## src/rtl/cim_adder_tree_acc.sv

```systemverilog
// Bit-serial shift-accumulate adder tree for the CIM macro readout path.
// Each accepted bit-plane is reduced to a plane sum, then folded MSB-first into a signed result.
module cim_adder_tree_acc #(
    parameter int NUM_IN   = 32,
    parameter int IN_W     = 4,
    parameter int MAX_BITS = 8,
    parameter int BITS_W   = 4,
    parameter int SUM_W    = IN_W + $clog2(NUM_IN) + 1,
    parameter int OUT_W    = SUM_W + MAX_BITS + 1
) (
    input  logic                   clk,
    input  logic                   rst_n,
    input  logic                   start,
    input  logic [BITS_W-1:0]      cfg_bits,
    input  logic                   cfg_signed,
    input  logic                   in_valid,
    input  logic [NUM_IN*IN_W-1:0] in_data,
    output logic                   in_ready,
    output logic                   busy,
    output logic                   out_valid,
    output logic [OUT_W-1:0]       out_data
);

    localparam logic [1:0] ST_IDLE  = 2'd0;
    localparam logic [1:0] ST_RUN   = 2'd1;
    localparam logic [1:0] ST_DRAIN = 2'd2;

    // Zero planes behave as one; oversized requests saturate at MAX_BITS.
    function automatic logic [BITS_W-1:0] sat_bits(input logic [BITS_W-1:0] bits);
        logic [BITS_W-1:0] r;
        if (bits == '0)
            r = BITS_W'(1);
        else if (bits > BITS_W'(MAX_BITS))
            r = BITS_W'(MAX_BITS);
        else
            r = bits;
        return r;
    endfunction

    function automatic logic [SUM_W-1:0] plane_sum(input logic [NUM_IN*IN_W-1:0] data);
        logic [SUM_W-1:0] node [NUM_IN];
        for (int k = 0; k < NUM_IN; k++)
            node[k] = SUM_W'(data[k*IN_W +: IN_W]);
        for (int w = NUM_IN / 2; w >= 1; w = w / 2)
            for (int k = 0; k < w; k++)
                node[k] = node[2*k] + node[2*k+1];
        return node[0];
    endfunction

    // Horner step; the first plane of a signed operation carries negative weight.
    function automatic logic signed [OUT_W-1:0] horner(
        input logic signed [OUT_W-1:0] acc,
        input logic [SUM_W-1:0]        s,
        input logic                    first,
        input logic                    neg
    );
        logic signed [OUT_W-1:0] s_ext;
        logic signed [OUT_W-1:0] r;
        s_ext = $signed({{(OUT_W-SUM_W){1'b0}}, s});
        if (first)
            r = neg ? -s_ext : s_ext;
        else
            r = (acc <<< 1) + s_ext;
        return r;
    endfunction

    logic [1:0]              state_q, state_d;
    logic [BITS_W-1:0]       cnt_q, cnt_d;
    logic                    signed_q, signed_d;
    logic                    first_q, first_d;
    logic                    vld_p1_q, vld_p1_d;
    logic                    first_p1_q, first_p1_d;
    logic                    last_p1_q, last_p1_d;
    logic [SUM_W-1:0]        sum_p1_q, sum_p1_d;
    logic signed [OUT_W-1:0] acc_p2_q, acc_p2_d;
    logic                    out_valid_q, out_valid_d;
    logic signed [OUT_W-1:0] out_data_q, out_data_d;
    logic                    accept;

    assign accept = in_valid && (state_q == ST_RUN);

    always_comb begin
        state_d     = state_q;
        cnt_d       = cnt_q;
        signed_d    = signed_q;
        first_d     = first_q;
        vld_p1_d    = accept;
        first_p1_d  = first_q;
        last_p1_d   = (cnt_q == BITS_W'(1));
        sum_p1_d    = accept ? plane_sum(in_data) : sum_p1_q;
        acc_p2_d    = acc_p2_q;
        out_valid_d = 1'b0;
        out_data_d  = out_data_q;

        case (state_q)
            ST_IDLE: begin
                if (start) begin
                    state_d  = ST_RUN;
                    cnt_d    = sat_bits(cfg_bits);
                    signed_d = cfg_signed;
                    first_d  = 1'b1;
                end
            end
            ST_RUN: begin
                if (accept) begin
                    cnt_d   = cnt_q - BITS_W'(1);
                    first_d = 1'b0;
                    if (cnt_q == BITS_W'(1))
                        state_d = ST_DRAIN;
                end
            end
            ST_DRAIN: begin
                if (vld_p1_q && last_p1_q)
                    state_d = ST_IDLE;
            end
            default: state_d = ST_IDLE;
        endcase

        // Stage 2: fold the registered plane sum into the accumulator
        if (vld_p1_q) begin
            acc_p2_d = horner(acc_p2_q, sum_p1_q, first_p1_q, signed_q);
            if (last_p1_q) begin
                out_valid_d = 1'b1;
                out_data_d  = acc_p2_d;
            end
        end
    end

    // Stage 1 data: plane sum captured only on accept
    always_ff @(posedge clk) begin
        sum_p1_q <= sum_p1_d;
    end

    always_ff @(posedge clk or negedge rst_n) begin
        if (!rst_n) begin
            state_q     <= ST_IDLE;
            cnt_q       <= '0;
            signed_q    <= 1'b0;
            first_q     <= 1'b0;
            vld_p1_q    <= 1'b0;
            first_p1_q  <= 1'b0;
            last_p1_q   <= 1'b0;
            acc_p2_q    <= '0;
            out_valid_q <= 1'b0;
            out_data_q  <= '0;
        end else begin
            state_q     <= state_d;
            cnt_q       <= cnt_d;
            signed_q    <= signed_d;
            first_q     <= first_d;
            vld_p1_q    <= vld_p1_d;
            first_p1_q  <= first_p1_d;
            last_p1_q   <= last_p1_d;
            acc_p2_q    <= acc_p2_d;
            out_valid_q <= out_valid_d;
            out_data_q  <= out_data_d;
        end
    end

    assign in_ready  = (state_q == ST_RUN);
    assign busy      = (state_q != ST_IDLE);
    assign out_valid = out_valid_q;
    assign out_data  = out_data_q;

endmodule

```

## config.mk

```make
export PLATFORM = asap7
export DESIGN_NAME = cim_adder_tree_acc
export DESIGN_NICKNAME = d
export VERILOG_FILES = /design/src/rtl/cim_adder_tree_acc.sv
export SDC_FILE = /design/constraint.sdc
export NUM_CORES = 1
export LEC_CHECK = 0
export ABC_AREA = 1
export BUFFER_PORTS_ARGS = -buffer_cell BUFx2_ASAP7_75t_R
export CAP_MARGIN = 20
export CORE_MARGIN = 1.5
export CORE_UTILIZATION = 51
export CORNER = BC
export CTS_CLUSTER_SIZE = 40
export DETAILED_ROUTE_END_ITERATION = 12
export PLACE_DENSITY = 0.8
export SYNTH_ARGS = -nofsm -noshare
export SYNTH_HDL_FRONTEND = slang
export SYNTH_SLANG_ARGS = --single-unit
```

## constraint.sdc

```tcl
# times in ps, capacitances in fF
create_clock -name clk -period 720 [get_ports clk]
set_input_delay 216 -clock clk [delete_from_list [all_inputs] [get_ports clk]]
set_output_delay 216 -clock clk [all_outputs]
set_load 2 [all_outputs]
```

==> Yosys cells after proc, flatten, opt, wreduce, memory -nomap -nowiden <==
Index checks and enable logic that the tools add are counted.
W data, S select, Z words.
{ "classes": {"order_cmp": 1, "n_addsub": 34, "muxes": 17, "reduce_logical": 10, "n_eq_ne": 7} }
{ "op_table": {"columns": ["cell", "n"], "rows": [
  ["$add A4 B4 Y5", 16],
  ["$add A5 B5 Y6", 8],
  ["$mux W19", 2],
  ["$add A6 B6 Y7", 4],
  ["$add A19 B11 Y19", 1],
  ["$neg A10 Y19", 1],
  ["$add A7 B7 Y8", 2],
  ["$mux W4", 4],
  ["$add A8 B8 Y9", 1],
  ["$mux W2", 4],
  ["$pmux W4 S2", 1],
  ["$pmux W2 S3", 1],
  ["$eq A4 B1 Y1 const B", 1],
  ["$gt A4 B4 Y1 const B", 1],
  ["$logic_not A4 Y1", 1],
  ["$mux W1", 4],
  ["$ne A2 B1 Y1 const B", 2],
  ["$ne A2 B2 Y1 const B", 2],
  ["$reduce_and A2 Y1", 2],
  ["$reduce_and A4 Y1", 1],
  ["$reduce_bool A2 Y1", 2],
  ["$sub A4 B1 Y4 const B", 1],
  ["$reduce_and A3 Y1", 1],
  ["$eq A2 B1 Y1 const B", 1],
  ["4 further kinds", 5]
]} }
{ "totals": {"elab_cells": 80, "register_bits": 59} }

==> Logic depth before layout (Yosys ltp) <==
Gate-level depths: netlist (run 1).
{ "depth": {"depth_word": 5, "ltp_mapped": 24, "mapped_depth_nobuf": 24} }

==> Least setup slack after synthesis (run 1) <==
OpenSTA, ideal clock, no wires.
{ "synth_path": {"path_type": "input-to-reg", "start": "input port in_data[29]", "end": "register sum_p1_q[6]", "t_arrival_ps": 735.9, "path_stages": 20, "slack_ps": -31.0, "required_time_ps": 704.9, "cell_sequence": "INVx1 > FAx1 > FAx1 > INVx1 > FAx1 > INVx1 > FAx1 > FAx1 > FAx1 > INVx1 > FAx1 > INVx1 > FAx1 > NOR2x2 > FAx1 > OA211x2 > NOR2x1 > NAND2x1 > AO21x1 > OA21x2"} }
{ "synth_between": {"elab_chain_len": 5} }
{ "synth_lines": {"columns": ["element", "line", "text"], "rows": [
  ["from (decl)", "17", "input logic [NUM_IN*IN_W-1:0] in_data,"],
  ["$add A4 B4 Y5", "46", "node[k] = node[2*k] + node[2*k+1];"],
  ["$add A5 B5 Y6", "46", null],
  ["$add A6 B6 Y7", "46", null],
  ["$add A7 B7 Y8", "46", null],
  ["$add A8 B8 Y9", "46", null],
  ["to (signal assigned)", "131", "sum_p1_q <= sum_p1_d;"],
  ["to (decl)", "74", "logic [SUM_W-1:0] sum_p1_q, sum_p1_d;"]
]} }
Every way passes these cells.
A chain may end at the register's enable or synchronous reset.

==> Worst setup path in the final report (run 1) <==
{ "layout_path": {"start": "input port in_data[62]", "end": "register sum_p1_q[6]"} }
The elaborated chain is that of the path after synthesis.

==> impl_summary.md, run 1 <==
Run status
The run finished, with violations left. The final reports fail on setup timing.

CTS
The number of clock buffers added by TritonCTS is 9. In this run the number of H-tree levels came out at 3. The count of hold buffers inserted by post-cts repair is 0. The deepest clock path buffer count is 2. The clock network latency to the later pin of the worst-skew pair is 45 ps. Clock tree synthesis selected as its root buffer the cell BUFx4. After clock tree synthesis, the clock-pin slew on the worst setup and hold paths is 15 ps.

The clock drives 58 sinks. The TritonCTS clock tree is built.

Drt
For this block, the initial DRC count from the detailed router was 181. In the routed design, unresolved DRC markers number 0. Dividing the detail-routed wire length by the instance count gives 1.513 um. The remaining antenna violation count is 0. The pre-antenna-repair detailed-routing pass consisted of 4 iterations.

After detailed routing, the total wire length is 1640 um. The via count normalized by instance count is 5.667. The number of vias in the routed layout is 6,143.

Timing
Hold is met by 33.13 ps. The worst pin sits at a relative slew slack of 47.51%. The final period demand of the worst path is 725.7 ps. Setup violations remaining at the end of the flow were counted as 2. The clock arrives with 2.696 ps of skew. Setup repair after global routing could not meet its margin everywhere. The setup slack after layout is -5.683 ps. The final period utilization is 100.8%. The highest clock rate is 1.378 GHz. The final-report hold violation count is 0. The slew of the pin with the lowest slew margin is 168.0 ps.

The number of max-slew violations in the final report is 0.

Synth
By count the netlist is led by 254 x INVx1, 123 x FAx1, 66 x NOR2x1. The synthesized-area fraction occupied by ao, oa, aoi and oai cells is 15.17%. The area of the mapped netlist is 91.01 um^2.

Of the total synthesized cell area, the portion taken by AND, OR, NAND and NOR gates is 14.19%. The portion of synthesized cell area occupied by the leading cell type is 27.59%. The number of warnings printed during yosys synthesis is 1. Yosys attributes the largest share of cell area to FAx1 28%, DFFASRHQNx1 20%, INVx1 12%.

Sequential elements use 23.29% of the synthesized area. The xor and xnor area share after synthesis is 5.880%. The synthesized netlist contains 37 unique library cells. Yosys instantiated no cell more often than INVx1.

Synthesis inferred 58 register bits. Among all flip-flop cells after synthesis, the most frequent one is DFFASRHQNx1. The synthesized netlist cell count is 751. Dividing the synthesized area by the synthesized cell count gives 0.1212 um^2. The adder and majority gate portion of the synthesized area is 27.59%.

The combinational family with the most area after synthesis is adder cells. The share of synthesized flip-flops with an asynchronous set or reset is 84.48%. The cell taking the most area after synthesis is FAx1.

Finish
The layout has 895 filler cells. The number of nets in the layout is 1,241. The finished layout cell area is 111.2 um^2. The flip-flop and latch area is 21.20 um^2. The final standard cell utilization of the core is 62.99%.

The share of final-layout standard cells stronger than drive strength 1 is 29.72%. The finished layout holds 1,084 standard cells, fillers aside. The layout overhead on the synthesized area is 22.14%.

The antenna diode count is 0. The area occupied by multi-input gates is 57.18 um^2.

Floorplan
The height of the die is 16.36 um. Once the floorplan was initialized, standard cells occupied 51.57% of the core. The floorplan has 49 rows. The horizontal extent of the die is 16.36 um. The die covers 267.6 um^2.

The core outline area is 176.5 um^2. The number of I/O pins is 159.

Global route
The via count of the first global-routing pass was 6,269. The maximum number of pins on one net before global-route repair is 50. The overall global routing resource usage is 7.920%. Global routing finished with a remaining overflow of 0.

The global-route wire length before repair is 2802 um.

Critical path
The sort of element at the start of the critical path is an input port. In this run the worst setup path begins at in_data[62]. STA puts the critical path data required time at 762 ps.

Data arrives at the worst endpoint at 768 ps. The worst-path maximum fanout is 2. The kind of capture point of the worst setup path is a flop.

The start-to-end type of the worst setup path is input port to flop. The worst register-to-register path begins at vld_p1_q.

Place
The half-perimeter wire length after detailed placement is 1515 um. The weighted congestion reported at the end of routability-driven placement is 0.5801. The post-place instance area is 108.7 um^2.

The number of placed cells counting well taps is 1,067. During placement, the flow inserted port buffers numbering 158.

Flow run
The max-capacitance violation count is 0.

Worst hold path
The origin of the worst min-delay path is first_p1_d. The type of the worst min-delay path is flop to flop.
[cells in the final DEF, fill, tap and decap left out, drive strengths merged]
| cell type | n |
|---|---|
| AND2 | 23 |
| AND3 | 9 |
| AND4 | 2 |
| AO21 | 42 |
| AO22 | 4 |
| AO32 | 3 |
| AOI21 | 44 |
| AOI211 | 1 |
| AOI22 | 4 |
| BUF | 200 |
| DFFASRHQN | 49 |
| DFFHQN | 9 |
| FA | 123 |
| INV | 260 |
| NAND2 | 25 |
| NAND3 | 2 |
| NOR2 | 70 |
| NOR3 | 2 |
| OA21 | 13 |
| OA211 | 1 |
| OA22 | 1 |
| OAI21 | 9 |
| OAI22 | 5 |
| OR2 | 3 |
| TIEHI | 49 |
| XNOR2 | 5 |
| XOR2 | 28 |
[per-stage QoR]
step | setup WS [ps] | setup TNS [ps]
floorplan | -23.74 | -45.55
global placement | -54.50 | -194.7
detailed placement | -62.06 | -240.0
CTS | -9.399 | -10.01
global route | -29.14 | -56.17
finish | -5.683 | -9.663
[registers in the layout, summed over array words and instances, names as in the netlist]
signal and count:
cnt_q 4, first_p1_q 1, vld_p1_q 1, sum_p1_q 9, acc_p2_q 18, state_q 2
out_valid 1, out_data 19, last_p1_q 1, signed_q 1, first_p1_d 1
[critical path: stages]
cell and delay (ps):
BUFx2 11, INVx2 6, FAx1 36, BUFx3 17
FAx1 42, FAx1 46, INVx1 15, FAx1 49
FAx1 36, INVx1 16, FAx1 31, INVx1 13
FAx1 30, INVx1 14, FAx1 52, NOR2x2 18
FAx1 22, OA211x2 26, NOR2x1 10, BUFx3 15
AO21x1 15, AO21x1 15, OA21x2 12
[kinds of logic after synthesis]
logic type / Yosys count
buffers and inverters: 273
AOI/OAI and AO/OA: 127
DFF: 58
xor gates and xnor gates: 33
adders and majority gates: 123
other: 1
and+or+nand+nor: 136
[worst paths after layout]
check | to | slack (ps) | cells past startpoint
setup / recovery | sum_p1_q[6] | -6 | 23
hold / removal | first_p1_q | 33 | 1
setup reg to reg | out_data[4] | 346 | 4
hold reg to reg | first_p1_q | 33 | 1
max in group asynchronous | acc_p2_q[2] | 483 | 1
min in group asynchronous | cnt_q[0] | 197 | 1
[cell type report]
type	instances	share of cell area, %
clock inverter	3	0.1967
timing repair buffer	187	13.04
tap	98	2.571
tie	49	1.928
clock buffer	13	1.456
multi-input combinational	419	51.44
sequential	58	19.07
inverter	257	10.30
[repair_timing]
action / CTS / global route
endpoints found under the hold margin: 0 / 0
resized for setup: 18 / 7
pin swaps: 1 / 1
setup endpoints to repair: 2 / 3
setup buffers: 0 / 1
[routing by layer]
| layer | GRT usage, % | vias to the layer above | wire length (um) |
|---|---|---|---|
| M2 | 15.72 | 3384 | 507 |
| M6 | 0 | 0 | 0 |
| M3 | 16.05 | 375 | 813 |
| M5 | 2.497 | 0 | 73 |
| M7 | 0 | - | 0 |
| M1 | - | 2310 | - |
| M4 | 4.648 | 74 | 246 |
Power of run 1 is left out: the tool's default activity adds up to more than one toggle a clock period on the data nets, which glitch-free logic cannot reach.
==> run 2, diff against run 1 <==
--- a/config.mk
+++ b/config.mk
@@ -14,6 +14,7 @@
 export CTS_CLUSTER_SIZE = 40
 export DETAILED_ROUTE_END_ITERATION = 12
 export PLACE_DENSITY = 0.8
+export RECOVER_POWER = 100
 export SYNTH_ARGS = -nofsm -noshare
 export SYNTH_HDL_FRONTEND = slang
 export SYNTH_SLANG_ARGS = --single-unit
==> impl_summary.md, run 2 (synthesis gave the netlist of run 1 again) <==
Drt
Wire segments on M4 add up to 246 um in the final route. The via count normalized by instance count is 5.673. The routed wire length per instance is 1.511 um. After the first detailed-routing iteration, the DRC count stood at 187. In this run the remaining antenna-violating nets after routing total 0. The total detailed-routing wirelength is 1638 um. The pre-antenna-repair detailed-routing pass consisted of 4 iterations.

Wire segments on M3 add up to 812 um in the final route. After detailed routing, the wire length on M2 is 506 um. In the routed design, unresolved DRC markers number 0.

The number of vias in the routed layout is 6,150.

Critical path
The sort of element at the start of the critical path is an input port. Tracing the worst setup path back leads to its startpoint at in_data[62]. The start-to-end type of the worst setup path is input port to flop. The worst setup path is captured at a flop. The required arrival time at the worst endpoint is 762 ps. The worst-case register-to-register setup slack is 346 ps. The worst-path maximum fanout is 2. The startpoint identified for the worst register-to-register timing path is vld_p1_q. The arrival time of the worst setup path is 767 ps.

Place
The half-perimeter wire length after detailed placement is 1515 um. Counting tap cells, the placed design contains a total of 1,067 instances. The congestion estimate from routability-driven global placement came to 0.5801. The worst-case setup slack after placement is -62.06 ps. The number of I/O port buffers is 158.

Floorplan
Measured along the x axis, the die boundary spans 16.36 um. The die covers 267.6 um^2. The region available for standard cell placement spans 176.5 um^2. The height of the die is 16.36 um. For this design the top-level I/O count stands at 159. The initial utilization of the core area, before any placement, comes to 51.57%. The placement row count is 49.

Global route
For this run, global-route usage on M3 was measured as 16.05%. The M2 usage is 15.72%. The routing usage on M4 is 4.648%. The via count of the first global-routing pass is 6,269.

The global-route wire length before repair is 2802 um. Global routing used 7.920% of the available tracks. Global routing finished with a remaining overflow of 0. The most heavily used metal layer in global routing is M3. The maximum number of pins on one net before global-route repair is 50.

Timing
The setup slack after layout is -5.276 ps. The final period utilization is 100.7%. The final period demand of the worst path is 725.3 ps. The highest clock rate is 1.379 GHz. The number of max-slew violations in the final report is 0. The final-report setup violation count is 2. Setup repair after global routing could not meet its margin everywhere.

The slew of the pin with the lowest slew margin is 168.0 ps. In this run the tightest slew margin relative to its limit is 47.50%. The final-report hold violation count came to 0. Between clock sinks in the finished design, the worst skew comes to 2.737 ps.

CTS
Clock-pin slew was measured on the worst setup and hold paths at 15 ps. In this run the number of H-tree levels came out at 3. The clock network latency to the later pin of the worst-skew pair is 45 ps. TritonCTS created 9 clock buffers. Counting every sink on the clock net gives 58. The deepest clock path buffer count is 2. The tree is rooted in a BUFx4.

The count of hold buffers inserted by post-cts repair is 0. TritonCTS built the clock tree.

Run status
The flow ran to the end, but the final reports show violations. The checks that failed: setup timing.

Finish
Leaving out fill and tap cells, the most frequent cell in the layout is INVx1. The number of nets in the layout is 1,241. The layout overhead on the synthesized area is 21.97%. For this run, the number of standard cells in the final layout without fillers is 1,084. The number of flip-flops in the largest register is 19.

The share of final-layout standard cells stronger than drive strength 1 is 29.41%. The layout has 899 filler cells. The antenna diode count is 0. The library cells used most frequently in the layout, excluding fill and tap cells, are 249 x INVx1, 152 x BUFx2, 123 x FAx1, 67 x NOR2x1.

Worst hold path
The type of the worst min-delay path is flop to flop. The origin of the worst min-delay path is first_p1_d.

Flow run
Across the run, the number of max-cap violations was 0.
==> run 2: cell types whose count changed in the layout (fill, tap and decap cells not counted) <==
cell / delta
INVx2: -1
INVx1: +1
NOR2x2: -1
NAND2x1: +1
BUFx2: +2
NAND2x2: -1
BUFx3: -2
NOR2x1: +1
==> run 2: routing by layer <==
layer	share of wire (%)	up-vias
M5	4.5	0
M2	31	3395
M7	0	-
M1	-	2310
M6	0	0
M3	50	371
M4	15	74
==> run 2: path summary, 6_finish.rpt <==
kind / endpoint / cells past startpoint
max in group asynchronous: acc_p2_q[2] / 1
min reg2reg: first_p1_q / 1
max reg2reg: out_data[4] / 4
min in group asynchronous: cnt_q[1] / 1
min: first_p1_q / 1
max: sum_p1_q[6] / 23
==> run 2: area by class of cell <==
cell class	count	area (um^2)	area share (%)
tie	49	2.143	1.931
multi-input combinational	419	57.07	51.41
timing repair buffer	187	14.46	13.03
sequential	58	21.20	19.10
tap	98	2.858	2.575
inverter	257	11.43	10.30
clock buffer	13	1.618	1.458
clock inverter	3	0.2187	0.1970
==> run 2: worst max-delay path: stages <==
cell     delay [ps]
BUFx2            11
INVx2             6
FAx1             36
BUFx3            17
FAx1             42
FAx1             46
INVx1            15
FAx1             49
FAx1             36
INVx1            16
FAx1             31
INVx1            13
FAx1             30
INVx1            14
FAx1             52
NOR2x2           18
FAx1             22
OA211x2          26
NOR2x1           10
BUFx3            15
AO21x1           15
AO21x1           15
OA21x2           12
==> run 2: repair_timing <==
item	CTS	global route
setup endpoints to repair	2	3
resized for setup	18	7
setup buffers	0	1
hold endpoints to repair	0	0
pin swaps	1	1
==> run 2: metrics by stage <==
stage / cell area [um^2] / utilization [%] / TNS [ps] / hold WS, ps
6_report: 111.0 / 62.90 / -8.932 / 33.12
5_1_grt: 111.0 / 62.90 / -56.16 / 33.83
4_1_cts: 111.0 / 62.88 / -10.01 / 33.40
3_5_place_dp: 108.7 / 61.58 / -240.0 / 33.03
3_3_place_gp: 108.7 / 61.58 / -194.7 / 32.87
2_1_floorplan: 93.14 / - / -45.55 / 32.17
Power of run 2 is left out for the same reason.
==> run 3, diff against run 2 <==
--- a/config.mk
+++ b/config.mk
@@ -8,6 +8,7 @@
 export ABC_AREA = 1
 export BUFFER_PORTS_ARGS = -buffer_cell BUFx2_ASAP7_75t_R
 export CAP_MARGIN = 20
+export CORE_ASPECT_RATIO = 0.6
 export CORE_MARGIN = 1.5
 export CORE_UTILIZATION = 51
 export CORNER = BC
==> impl_summary.md, run 3 (synthesis gave the netlist of run 1 again) <==
Worst hold path
The destination of the worst hold path is first_p1_q. The min-delay analysis places its worst path in the category flop to flop. Along the worst hold path, the cell count comes to 1. The worst hold path begins at first_p1_d.

Finish
Cells with a size suffix above 1 make up 29.64% of the layout. Leaving out fill and tap cells, the most frequent cell in the layout is INVx1. The flip-flop and latch area is 21.20 um^2. In the layout the commonest cells are 249 x INVx1, 154 x BUFx2, 123 x FAx1, 68 x NOR2x1. The register with the most flip-flops in the layout has 19 of them. Cells fill 64.57% of the core in the end. The layout has 898 filler cells. The number of antenna diodes in the final layout is 0.

The area occupied by multi-input gates is 56.88 um^2. The number of nets in the layout is 1,247. The finished layout holds 1,066 standard cells, fillers aside. The layout overhead on the synthesized area is 22.09%.

Critical path
The cell depth of the worst flop-to-flop path is 4. The critical register-to-register path endpoint is out_data[5]. The number of buffers and inverters on the critical path is 7. In this run the critical register-to-register path is launched from vld_p1_q. In this run the worst path has a maximum fanout of 2.

The start-to-end type of the worst setup path is input port to flop. The most used cell along the critical path is FAx1. For this design, the slowest cell found on the critical path is FAx1. The worst-case register-to-register setup slack is 352 ps.

STA classifies the critical path startpoint as an input port. The biggest cell delay along the critical path is 60 ps. STA puts the critical path data arrival time at 765 ps.

The required arrival time at the worst endpoint is 751 ps. The cell family contributing the most delay on the critical path is adder cells. The signal on the critical path passes through BUFx12f, INVx4, FAx1, FAx1, FAx1, INVx1, FAx1, FAx1, INVx1, FAx1, INVx1, FAx1, INVx1, FAx1, BUFx3, NOR2x2, FAx1, OA211x2, NOR2x1, NAND2x1, NAND2x1, AOI211x1, AOI21x1.

The kind of capture point of the worst setup path is a flop.

CTS
The total CTS buffers is 9. The later pin in the worst-skew pair is clocked with a latency of 46 ps. The TritonCTS clock tree is built. The library cell used as clock root buffer is BUFx4. The clock-pin slew on the worst setup and hold paths is 13 ps. The H-tree level count is 3.

The total number of clock tree sinks is 58. The deepest clock path buffer count is 2. The count of hold buffers inserted by post-cts repair is 0.

Floorplan
The initial cell density of the core is 52.88%. The number of I/O pins is 159. The placement row count is 37. The core region is 172.1 um^2. The die area is 270.2 um^2. The height of the die is 13.35 um.

The horizontal extent of the die is 20.25 um.

Drt
After detailed routing, the total wire length is 1880 um. The remaining antenna violation count is 0. For this block, the initial DRC count from the detailed router was 137.

After detailed routing, the M3 layer carries 744 um of wire. The DRC violation count after routing is 0. After detailed routing, the average wire length per cell comes to 1.764 um. The via count normalized by instance count is 6.066. For this block, wires on M2 add up to 703 um. The pre-antenna-repair detailed-routing pass consisted of 4 iterations. The detailed router placed 6,466 vias in this run. The routed wire length on M4 is 302 um.

Timing
The worst hold-check slack is 31.96 ps. The setup slack after layout is -13.74 ps. Setup repair after global routing could not meet its margin everywhere. Adding up every negative setup slack in the final design gives -23.09 ps. The normalized max-slew margin is 40.46%.

After layout, the minimum clock period comes to 733.7 ps. Across the routed clock network, the largest skew measured is 3.308 ps. For the pin with the worst max-slew slack, the measured transition is 190.5 ps. After layout, the worst path uses 101.9% of the clock period. Setup violations remaining at the end of the flow were counted as 2.

The number of max-slew violations in the final report is 0. The highest clock rate is 1.363 GHz. The final-report hold violation count is 0.

Run status
The flow ran to the end, but the final reports show violations. The final reports fail on setup timing.

Flow run
Max-cap violations in this run came to 0.

Place
The number of I/O port buffers is 158. The weighted congestion reported at the end of routability-driven placement is 0.5681. The half-perimeter wire length after detailed placement is 1689 um. The number of placed cells counting well taps is 1,048.

Global route
The overall overflow remaining after global route is 0. The global-route wire length before repair is 3076 um. The maximum number of pins on one net before global-route repair is 50. Global routing used 8.764% of the available tracks. The via count of the first global-routing pass is 6,282.
## run 3: cell types whose count changed in the layout (fill, tap and decap cells not counted), moves of 2 or more
cell     delta
BUFx3       +4
BUFx8       +2
INVx2       -3
INVx4       +2
BUFx2       +2
BUFx12f     +2
BUFx4f      -2
INVx3       -2
## run 3: through the flow
step / cell area, um^2 / setup WS [ps]
finish: 111.1 / -13.74
global route: 111.1 / -41.60
CTS: 110.9 / -18.51
floorplan: 93.14 / -23.74
detailed placement: 108.4 / -76.50
global placement: 108.4 / -65.56
## run 3: metal layers
layer,track usage [%],part of all wire [%],vias to the layer above
M3,13.93,40,563
M4,4.089,16,113
M2,22.58,37,3463
M7,0,0,-
M1,-,-,2324
M5,3.091,6.8,3
M6,0,0,0
## run 3: cell type report
class / count / share of cell area, %
Clock buffer: 15 / 1.588
Clock inverter: 1 / 0.06561
Inverter: 257 / 10.38
Multi-Input combinational cell: 419 / 51.19
Sequential cell: 58 / 19.08
Tap cell: 74 / 1.942
Tie cell: 49 / 1.929
Timing Repair Buffer: 193 / 13.83
## run 3: repair_timing
action / in CTS / in global routing
pin swaps: 18 / 5
setup buffers: 3 / 2
endpoints found under the setup margin: 3 / 5
gates resized for setup: 19 / 18
cloned: 0 / 0
## run 3: worst max-delay path by stage
| stage | start | to | slack (ps) | depth (start not counted) |
|---|---|---|---|---|
| finish | in_data[70] | sum_p1_q[8] | -14 | 23 |
| global route | in_data[70] | sum_p1_q[8] | -42 | 23 |
| CTS | in_data[107] | sum_p1_q[8] | -19 | 22 |
| detailed placement | in_data[74] | sum_p1_q[6] | -77 | 21 |
| global placement | in_data[74] | sum_p1_q[6] | -66 | 21 |
| floorplan | in_data[69] | sum_p1_q[6] | -24 | 18 |
Power of run 3 is left out for the same reason.
